[src/rtl/serial_adder_ctrl_pkg.sv]
`default_nettype none
// ============================================================================
// Module  : serial_adder_ctrl_pkg
// Purpose : Shared definitions for the bit-serial adder sequencer: default
//           operand width and the FSM state encodings.
// Ports   : none (package)
// Revision: 1.0 - initial release
// ============================================================================
package serial_adder_ctrl_pkg;

    // Default operand/sum width.
    localparam int SA_WIDTH_DEFAULT = 8;

    // Sequencer states; encodings are fixed so that external tooling and
    // waveform viewers see stable values.
    typedef enum logic [1:0] {
        SA_IDLE  = 2'd0,
        SA_SHIFT = 2'd1,
        SA_DONE  = 2'd2
    } sa_state_t;

endpackage : serial_adder_ctrl_pkg
`default_nettype wire

[src/rtl/add1bit.sv]
`default_nettype none
// ============================================================================
// Module  : add1bit
// Purpose : Single-bit full-adder cell, purely combinational.
// Ports   : a, b   - addend bits
//           c_in   - carry in
//           s      - sum bit
//           c_out  - carry out
// Revision: 1.0 - initial release
// ============================================================================
module add1bit (
    input  logic a,
    input  logic b,
    input  logic c_in,
    output logic s,
    output logic c_out
);

    assign s     = a ^ b ^ c_in;
    assign c_out = (a & b) | (a & c_in) | (b & c_in);

endmodule : add1bit
`default_nettype wire

[src/rtl/serial_adder_ctrl.sv]
`default_nettype none
// ============================================================================
// Module  : serial_adder_ctrl
// Purpose : Bit-serial WIDTH-bit adder. Operands are accepted over a
//           valid/ready handshake, summed one bit per clock (LSB first)
//           through a single add1bit cell, and the result is presented over
//           a second valid/ready handshake.
// Ports   : clk        - clock, rising edge
//           rst_n      - asynchronous active-low reset
//           in_valid   - operands a, b, c_in valid
//           in_ready   - block can accept operands (IDLE only)
//           a, b       - WIDTH-bit operands
//           c_in       - initial carry-in
//           out_valid  - sum/c_out valid, held until accepted
//           out_ready  - consumer accepts result
//           sum        - low WIDTH bits of a + b + c_in
//           c_out      - carry out of the MSB
//           busy       - high while shifting
//           ovf        - signed overflow (only with SERIAL_ADDER_OVERFLOW_EN)
// Config  : `define SERIAL_ADDER_OVERFLOW_EN adds the ovf output.
// Revision: 1.0 - initial release
// ============================================================================
module serial_adder_ctrl
    import serial_adder_ctrl_pkg::*;
#(
    parameter int WIDTH = SA_WIDTH_DEFAULT
) (
    input  logic             clk,
    input  logic             rst_n,
    input  logic             in_valid,
    output logic             in_ready,
    input  logic [WIDTH-1:0] a,
    input  logic [WIDTH-1:0] b,
    input  logic             c_in,
    output logic             out_valid,
    input  logic             out_ready,
    output logic [WIDTH-1:0] sum,
    output logic             c_out,
`ifdef SERIAL_ADDER_OVERFLOW_EN
    output logic             ovf,
`endif
    output logic             busy
);

    localparam int CNT_W = $clog2(WIDTH);
    localparam logic [CNT_W-1:0] C_LAST_BIT = CNT_W'(WIDTH - 1);

    sa_state_t        r_state;
    logic [CNT_W-1:0] r_cnt;
    logic             r_carry;
    logic [WIDTH-1:0] r_a_sh;
    logic [WIDTH-1:0] r_b_sh;
    logic [WIDTH-1:0] r_sum_sh;

    logic             w_s;
    logic             w_co;
    logic [WIDTH-1:0] w_sum_next;

    add1bit u_add1bit (
        .a     (r_a_sh[0]),
        .b     (r_b_sh[0]),
        .c_in  (r_carry),
        .s     (w_s),
        .c_out (w_co)
    );

    // New sum bit enters at the MSB so that after WIDTH shifts the LSB
    // computed first has arrived at bit 0.
    assign w_sum_next = {w_s, r_sum_sh[WIDTH-1:1]};

    always_ff @(posedge clk or negedge rst_n) begin
        if (!rst_n) begin
            r_state   <= SA_IDLE;
            r_cnt     <= '0;
            r_carry   <= 1'b0;
            r_a_sh    <= '0;
            r_b_sh    <= '0;
            r_sum_sh  <= '0;
            sum       <= '0;
            c_out     <= 1'b0;
`ifdef SERIAL_ADDER_OVERFLOW_EN
            ovf       <= 1'b0;
`endif
            out_valid <= 1'b0;
            busy      <= 1'b0;
            in_ready  <= 1'b1;
        end else begin
            case (r_state)
                SA_IDLE: begin
                    if (in_valid) begin
                        r_a_sh   <= a;
                        r_b_sh   <= b;
                        r_carry  <= c_in;
                        r_cnt    <= '0;
                        in_ready <= 1'b0;
                        busy     <= 1'b1;
                        r_state  <= SA_SHIFT;
                    end
                end

                SA_SHIFT: begin
                    r_sum_sh <= w_sum_next;
                    r_a_sh   <= r_a_sh >> 1;
                    r_b_sh   <= r_b_sh >> 1;
                    r_carry  <= w_co;
                    if (r_cnt == C_LAST_BIT) begin
                        // Last bit: publish the result on the same edge.
                        sum       <= w_sum_next;
                        c_out     <= w_co;
`ifdef SERIAL_ADDER_OVERFLOW_EN
                        // r_carry here is the carry into the MSB position.
                        ovf       <= r_carry ^ w_co;
`endif
                        busy      <= 1'b0;
                        out_valid <= 1'b1;
                        r_state   <= SA_DONE;
                    end else begin
                        r_cnt <= r_cnt + CNT_W'(1);
                    end
                end

                SA_DONE: begin
                    // in_ready rises only after the result handshake, so a
                    // new operand can never be taken in the same cycle.
                    if (out_ready) begin
                        out_valid <= 1'b0;
                        in_ready  <= 1'b1;
                        r_state   <= SA_IDLE;
                    end
                end

                default: begin
                    out_valid <= 1'b0;
                    busy      <= 1'b0;
                    in_ready  <= 1'b1;
                    r_state   <= SA_IDLE;
                end
            endcase
        end
    end

endmodule : serial_adder_ctrl
`default_nettype wire

[config.mk]
export PLATFORM = ihp-sg13g2
export DESIGN_NAME = serial_adder_ctrl
export DESIGN_NICKNAME = d
export VERILOG_FILES = /design/src/rtl/serial_adder_ctrl_pkg.sv /design/src/rtl/add1bit.sv /design/src/rtl/serial_adder_ctrl.sv
export SDC_FILE = /design/constraint.sdc
export NUM_CORES = 1
export LEC_CHECK = 0
export BUFFER_PORTS_ARGS = -buffer_cell sg13g2_buf_2
export CORE_UTILIZATION = 50
export DETAILED_ROUTE_END_ITERATION = 12
export PLACE_DENSITY = 0.89
export SLEW_MARGIN = 20
export SYNTH_ARGS = -nofsm -noshare
export SYNTH_HDL_FRONTEND = slang
export SYNTH_SLANG_ARGS = --single-unit
[constraint.sdc]
create_clock -name clk -period 0.94 [get_ports clk]
set_clock_uncertainty 0.15 [all_clocks]
set_input_delay 0.094 -clock clk [delete_from_list [all_inputs] [get_ports clk]]
set_output_delay 0.094 -clock clk [all_outputs]
set_load 0.02 [all_outputs]
Yosys cells after proc, flatten, opt, wreduce, memory -nomap -nowiden:

Cells that the tools add are included.

* logic and storage cells: 60
* bits in registers: 42
* input port bits: 21
* output and inout bits: 12

* mux-type cells: 22
* equal/unequal tests: 7
* bitwise operators: 10
* $add $sub $neg: 1
* reductions and logical operators: 9

Operators with widths (count)
* 8-bit one-hot mux with 2 select lines: 2
* 8-bit 2-to-1 mux: 2
* 3-bit AND reduction: 5
* 1-bit one-hot mux with 3 select lines: 3
* 2-bit != test (second input constant): 4
* 1-bit 2-to-1 mux: 7
* 2-bit 2-to-1 mux: 3
* 3-bit 2-to-1 mux: 2
* 2-bit one-hot mux with 3 select lines: 1
* 3-bit one-hot mux with 2 select lines: 1
* 2-bit AND reduction: 2
* 3-bit by 1-bit adder with 3-bit output (second input constant): 1
* 1-bit bitwise AND: 3
* 3-bit == test (second input constant): 1
* 1-bit NOT: 3
* 2-bit by 1-bit == test with 1-bit output (second input constant): 1
* 2-bit == test (second input constant): 1
* 2-bit zero test: 1
* 1-bit bitwise OR: 2
* 1-bit one-hot mux with 2 select lines: 1
* 2-bit nonzero test: 1
* 1-bit XOR: 2

Logic depth before layout (Yosys ltp):

Gate-level depths: netlist of the first run.

* depth after elaboration: 4
* mapped depth: 5
* depth with buffers taken out: 3

Cells and area by module:

From an unflattened synthesis of the first run, not the netlist that was laid out.

* cells, all modules: 138
* area, all modules: 3463.7 µm²

By module, submodules not included
* serial_adder_ctrl: cells each 133, area each 3411.0 µm², seq. area each 2008.5 µm², times used 1
* add1bit: cells each 5, area each 52.6 µm², seq. area each 0.0 µm², times used 1

Least setup slack after synthesis of the first run:

No wires, ideal clock.

* kind: reg-to-reg
* start: register r_state[1]
* end: register r_b_sh[0]
* buffers on the path: 1
* required time: 0.668 ns
* data arrival time: 0.726 ns
* slack: -0.058 ns
* clock period less this slack: 0.998 ns
* library setup time: 0.122 ns
* stages on the path, launching flop included: 5
* cell sequence: dfrbpq_1 > nand2b_2 > buf_8 > mux2_1 > mux2_1

* longest elaborated chain between the ends: 3
* elaborated cells on any way between the ends: 6
* those cells by class: 2 x eq/ne; 1 x mux; 3 x reduce/logical

Ends and longest elaborated chain
* start: declaration: RTL line serial_adder_ctrl.sv:48 `sa_state_t r_state;`
* start signal: assignment: RTL line serial_adder_ctrl.sv:73 `r_state <= SA_IDLE;`
* start signal: assignment: RTL line serial_adder_ctrl.sv:97 `r_state <= SA_SHIFT;`
* start signal: assignment: RTL line serial_adder_ctrl.sv:116 `r_state <= SA_DONE;`
* 2-bit by 1-bit == test with 1-bit output or 2-bit zero test (tied branches): RTL line serial_adder_ctrl.sv:88 `case (r_state)`
* 2-bit nonzero test (no source line) or 2-bit != test (tied branches)
* 2-bit AND reduction (no source line)
* end signal: assignment: RTL line serial_adder_ctrl.sv:104 `r_b_sh <= r_b_sh >> 1;`
* end: declaration: RTL line serial_adder_ctrl.sv:52 `logic [WIDTH-1:0] r_b_sh;`

Several ways; a longest one is shown, not always the timed one.
A chain may end at the register's enable or synchronous reset.

Worst setup path in the final report of the first run:

* start: register r_state[1]
* end: register r_a_sh[2]

* longest elaborated chain between the ends: 3
* elaborated cells on any way between the ends: 6
* those cells by class: 2 x eq/ne; 1 x mux; 3 x reduce/logical

Ends and longest elaborated chain
* 2-bit by 1-bit == test with 1-bit output or 2-bit zero test (tied branches): RTL line serial_adder_ctrl.sv:88
* 2-bit nonzero test (no source line) or 2-bit != test (tied branches)
* 2-bit AND reduction (no source line)
* end signal: assignment: RTL line serial_adder_ctrl.sv:103 `r_a_sh <= r_a_sh >> 1;`
* end: declaration: RTL line serial_adder_ctrl.sv:51 `logic [WIDTH-1:0] r_a_sh;`

Several ways; a longest one is shown, not always the timed one.

==> results of run 1 <==
## worst paths after layout
path	to	slack [ps]	cells past startpoint
max	r_a_sh[2]$_DFFE_PN0P_	-120	4
min	r_a_sh[4]$_DFFE_PN0P_	8	3
max reg2reg	r_a_sh[2]$_DFFE_PN0P_	-120	4
min reg2reg	in_ready$_DFFE_PN1P_	140	2
max in group asynchronous	sum[3]$_DFFE_PN0P_	20	3
min in group asynchronous	r_state[1]$_DFFE_PN0P_	330	2
## through the flow
stage / instances / hold WS (ps) / total power, mW / utilization / setup TNS, ps
2_1_floorplan: 144 / 41.0 / 5.85 / - / -246
3_3_place_gp: 200 / 121 / 6.32 / 0.590 / -470
6_report: 232 / 7.81 / 7.53 / 0.667 / -2450
4_1_cts: 230 / 1.36 / 7.46 / 0.654 / -1420
5_1_grt: 232 / 0.754 / 7.94 / 0.667 / -3690
3_5_place_dp: 200 / 120 / 6.50 / 0.590 / -1160
## cell usage after synthesis (all sizes together)
| cell | number | area share |
|---|---|---|
| buf | 5 | 0.036 |
| or2 | 2 | 0.0053 |
| a21oi | 6 | 0.016 |
| and2 | 3 | 0.0079 |
| inv | 6 | 0.010 |
| nor2b | 2 | 0.0064 |
| nand2b | 2 | 0.0069 |
| nand2 | 5 | 0.012 |
| and3 | 2 | 0.0074 |
| nor2 | 4 | 0.0085 |
| and4 | 1 | 0.0042 |
| mux2 | 43 | 0.23 |
| xnor2 | 2 | 0.0085 |
| nand3b | 1 | 0.0037 |
| nor3 | 4 | 0.011 |
| a22oi | 1 | 0.0032 |
| a21o | 2 | 0.0074 |
| nor4 | 1 | 0.0032 |
| dfrbpq | 41 | 0.59 |
| o21ai | 8 | 0.021 |
| nand3 | 3 | 0.0079 |
## flip-flops by register name (all words and copies together) (netlist names)
name	cells
sum	8
r_carry	1
busy	1
r_a_sh	8
in_ready	1
r_b_sh	8
r_state	2
out_valid	1
r_cnt	3
c_out	1
r_sum_sh	7
## cell type report
type	instances	area (µm²)	share of cell area
flip-flops and latches	41	2010	0.463
multi-input cells	92	1300	0.300
repair buffers	77	827	0.190
clock buffers	9	131	0.0301
clock inverters	7	38.1	0.00876
inverters	6	34.5	0.00793
## report_power, final
group	total, mW	internal (mW)	switching, mW
Sequential	3.92	3.56	0.354
Combinational	2.84	1.69	1.15
Clock	0.776	0.374	0.402
## repair_timing
action / 4_1_cts / 5_1_grt
setup buffers: 5 / 0
hold buffers: 10 / 2
cloned: 0 / 0
setup endpoints to repair: 26 / 40
endpoints found under the hold margin: 14 / 2
resized for setup: 10 / 9
pin swaps: 5 / 3
## critical path: stages (launching register included)
cell and delay, ps:
dfrbpq_2 200, nand2b_2 190, buf_8 130, mux2_1 140, mux2_1 130
## layer usage
layer / wire, µm / GRT usage / part of all wire / vias up
Metal5: 0 / 0 / 0 / -
Metal4: 211 / 0.00137 / 0.035 / 0
Metal3: 2370 / 0.0877 / 0.39 / 35
Metal2: 3490 / 0.183 / 0.57 / 655
Metal1: - / - / - / 713
## cells by family after synthesis
kind of cell,after synthesis,share of synthesized area
mux,43,0.228
buf+inv,11,0.0461
simple gates,30,0.0837
flops,41,0.586
compound gates,17,0.0477
xor+xnor,2,0.00847
==> results.yml, run 1 <==
cells_and_area:
  nFillCells: 292
  final_layout_size_suffix_gt1_frac: 0.302
  final_common_cell: "mux2_1"
  fin_nets: 248
  final_area_um2: 4350
  final_cell_mix: "mux2_1 (43), buf_2 (40), dfrbpq_1 (39)"
  syn_to_final_growth_pct: 26.9
  diodes: 0
worst_hold_path:
  hold_path.class: "primary input to flop"
  holdCritStartpoint: "a[4]"
floorplan:
  tapcell.inserted: 0
  initial_utilization: 0.526
  ios: 33
  die_w_um: 118
  die_h_um: 118
  dieArea_um2: 13900
  rows: 21
  core_um2: 6520
drt:
  first_iter_violations: 93
  drt_wl_total_um: 6080
  ant_nets: 0
  vias: 1403
  drcViolationCount: 0
  firstDrtPassIters: 4
  viasPerCell: 6.05
  wl_per_cell_um: 26.2
run_status:
  status: "finished, violations left"
  violations: "setup timing"
clock_tree:
  cts_buffers: 9
  cts_max_path_buffers: 2
  cts.clk_slew.worst_paths_ps: 50
  tritoncts: "done"
  clock_latency_ps: 220
  cts-htree-levels: 3
  cts_sinks: 41
  cts-root-buf: "buf_4"
run:
  cap_violations: 0
critical_path:
  end_kind: "flop"
  worst-path-max-fanout: 6
  cp-start-kind: "flop"
  cp_data_arrival_time_ps: 1020
  crit_type: "flop to flop"
  cp-startpoint: "r_state[1]$_DFFE_PN0P_"
  r2r_start: "r_state[1]$_DFFE_PN0P_"
  worstPathRequired_ps: 890
grt:
  grt_start_max_net_pins: 9
  grt.total_usage: 0.0648
  grt_pass1_wl_um: 9940
  antenna_found_initial: 0
  grt_pass1_vias: 1467
  gr-total-overflow: 0
logic_synthesis:
  synth_area_per_cell_um2: 23.8
  synth_cell_types: 27
  yosysWarnings: 1
  netlist_area_um2: 3430
  syn_inst: 144
  ys_seq_elements: 41
  syn-num-nets: 165
  ys_seq_area_frac: 0.586
timing:
  period_minus_slack_ps: 1060
  timing.final.crit_share: 1.13
  rsz0062_at_grt: "true"
  setup_viol: 34
  drv_fanout: 0
  max_slew_margin: 0.913
  setup_slack_ps: -124
  worst_pin_slew_ps: 219
  hold_viol: 0
  slew_violations: 0
  fmax_mhz: 940
placed_design:
  placed_area_um2: 3850
  gp_congestion: 0.502
  hpwl_um: 4470
  pre_cts_ws_ps: -83.5
  io_buffers: 32
power:
  power_density_nw_per_um2: 1730
  ir_drop_v: 0.00843
  p_leak_nw: 171
(Power assumes the default switching activity.)
==> run 2: changes to the inputs <==
--- a/config.mk
+++ b/config.mk
@@ -8,7 +8,7 @@
 export BUFFER_PORTS_ARGS = -buffer_cell sg13g2_buf_2
 export CORE_UTILIZATION = 50
 export DETAILED_ROUTE_END_ITERATION = 12
-export PLACE_DENSITY = 0.89
+export PLACE_DENSITY = 0.77
 export SLEW_MARGIN = 20
 export SYNTH_ARGS = -nofsm -noshare
 export SYNTH_HDL_FRONTEND = slang
==> run 2 against run 1 <==
  * The flow still finishes with violations (setup timing)
  * Register-to-register slack improved by 60 ps
  * Power decreased by 0.22%
  * Hold slack improved by 4.0 ps
  * Via count decreased by 6.3%
  * Combinational power about the same
  * Highest routed layer unchanged
==> results.yml, run 2 (same netlist as run 1, synthesis figures left out) <==
clock_tree:
  tritoncts: "done"
  cts_buffers: 9
  cts.clk_slew.worst_paths_ps: 40
  cts-htree-levels: 3
  cts_sinks: 41
  cts-root-buf: "buf_4"
  clock_latency_ps: 230
  cts_max_path_buffers: 2
critical_path:
  worst-path-max-fanout: 4
  r2r_start: "r_state[1]$_DFFE_PN0P_"
  reg2reg_depth: 4
  crit_type: "flop to flop"
  end_kind: "flop"
  cp-startpoint: "r_state[1]$_DFFE_PN0P_"
  reg2reg_slack_ps: -60
  reg2reg_to: "sum[7]$_DFFE_PN0P_"
  path_cells: "nand2b_2 > buf_4 > nor2_2 > mux2_1"
  cp_slowest_stage_delay_ps: 200
  cp-start-kind: "flop"
  endpoint: "sum[7]$_DFFE_PN0P_"
  cp_data_arrival_time_ps: 960
  worstPathRequired_ps: 900
  crit_slowest_cell: "dfrbpq_2"
cells_and_area:
  multi_input_area_um2: 1270
  final_layout_size_suffix_gt1_frac: 0.305
  finalNonFillerCells: 236
  final_cell_mix: "mux2_1 (43), buf_2 (38), dfrbpq_1 (36)"
  fin_nets: 252
  syn_to_final_growth_pct: 28.8
  seqCellArea_um2: 2020
  nFillCells: 297
  diodes: 0
  top_regs: "r_a_sh (8), r_b_sh (8), sum (8)"
  final_common_cell: "mux2_1"
placed_design:
  gp_congestion: 0.471
  pre_cts_ws_ps: -76.3
  hpwl_um: 4450
  io_buffers: 32
  dp_cells: 202
power:
  switching_share: 0.247
  p_int_mw: 5.66
  p_total_mw: 7.51
  p_leak_nw: 168
  seq_power_share: 0.521
  switching_power_mw: 1.85
  power_density_nw_per_um2: 1700
  clkPwrFrac: 0.103
  ir_drop_v: 0.0123
  combPwrFrac: 0.376
worst_hold_path:
  holdCritStartpoint: "b[2]"
  hold_path.class: "primary input to flop"
timing:
  slew_violations: 0
  worst_pin_slew_ps: 138
  whs_ps: 11.8
  timing.final.crit_share: 1.07
  rsz0062_at_grt: "true"
  hold_viol: 0
  max_slew_margin: 0.945
  setup_slack_ps: -61.6
  period_minus_slack_ps: 1000
  tns_ps: -628
  drv_fanout: 0
  fmax_mhz: 998
  setup_viol: 22
drt:
  drcViolationCount: 0
  drt_wl_total_um: 5860
  vias: 1315
  routed-wl-metal3_um: 2360
  metal2_length_um: 3460
  wl_metal4_um: 35
  viasPerCell: 5.57
  firstDrtPassIters: 4
  ant_nets: 0
  first_iter_violations: 70
  wl_per_cell_um: 24.8
grt:
  gr-usage-metal2: 0.171
  grt.total_usage: 0.0637
  gr-total-overflow: 0
  grt_pass1_vias: 1473
  top_usage_layer: "Metal2"
  antenna_found_initial: 0
  metal3_usage: 0.0936
  metal4_usage: 0
  grt_pass1_wl_um: 9560
  grt_start_max_net_pins: 9
floorplan:
  die_w_um: 118
  initial_utilization: 0.526
  core_um2: 6520
  rows: 21
  tapcell.inserted: 0
  dieArea_um2: 13900
  die_h_um: 118
  ios: 33
run_status:
  violations: "setup timing"
  status: "finished, violations left"
run:
  cap_violations: 0
## run 2: power by group through the flow
stage / Sequential, mW / Clock, mW / Combinational [mW]
finish: 3.91 / 0.778 / 2.82
global route: 3.99 / 0.882 / 3.07
CTS: 3.91 / 0.794 / 2.76
detailed placement: 3.94 / 0 / 2.63
global placement: 3.89 / 0 / 2.53
floorplan: 3.99 / 0 / 1.86
## run 2: repair_timing
item                                    CTS  global route
resized for setup                         4            11
hold buffers                             12             1
pin swaps                                 2             1
hold endpoints to repair                 16             1
endpoints found under the setup margin   24            37
gates cloned                              0             0
setup buffers                             3             2
## run 2: metal layers
layer,vias to the layer above,share of wire
Metal1,722,-
Metal2,583,0.59
Metal3,10,0.40
Metal4,0,0.0060
Metal5,-,0
## run 2: worst max-delay path: cells and delay by family (launching register included)
family / cells / cell delay (ps)
and+or+nand+nor: 2 / 240
DFF: 1 / 200
muxes: 1 / 200
buffers and inverters: 1 / 100
## run 2: area by class of cell
type,count,area share
Inverter,6,0.00781
Clock inverter,7,0.00863
Sequential cell,41,0.457
Multi-Input combinational cell,92,0.287
Timing Repair Buffer,81,0.209
Clock buffer,9,0.0296
## run 2: worst min-delay path by stage
stage	depth (start not counted)	slack [ps]	to
detailed placement	3	120	r_b_sh[7]$_DFFE_PN0P_
global placement	3	120	r_b_sh[7]$_DFFE_PN0P_
CTS	3	1	r_a_sh[5]$_DFFE_PN0P_
floorplan	0	40	busy$_DFFE_PN0P_
finish	3	10	r_b_sh[2]$_DFFE_PN0P_
global route	3	2	r_a_sh[5]$_DFFE_PN0P_
## run 2: stage by stage
step | area, µm² | util
2_1_floorplan | 3430 | -
3_3_place_gp | 3940 | 0.605
3_5_place_dp | 3940 | 0.605
4_1_cts | 4350 | 0.668
5_1_grt | 4410 | 0.677
6_report | 4410 | 0.677
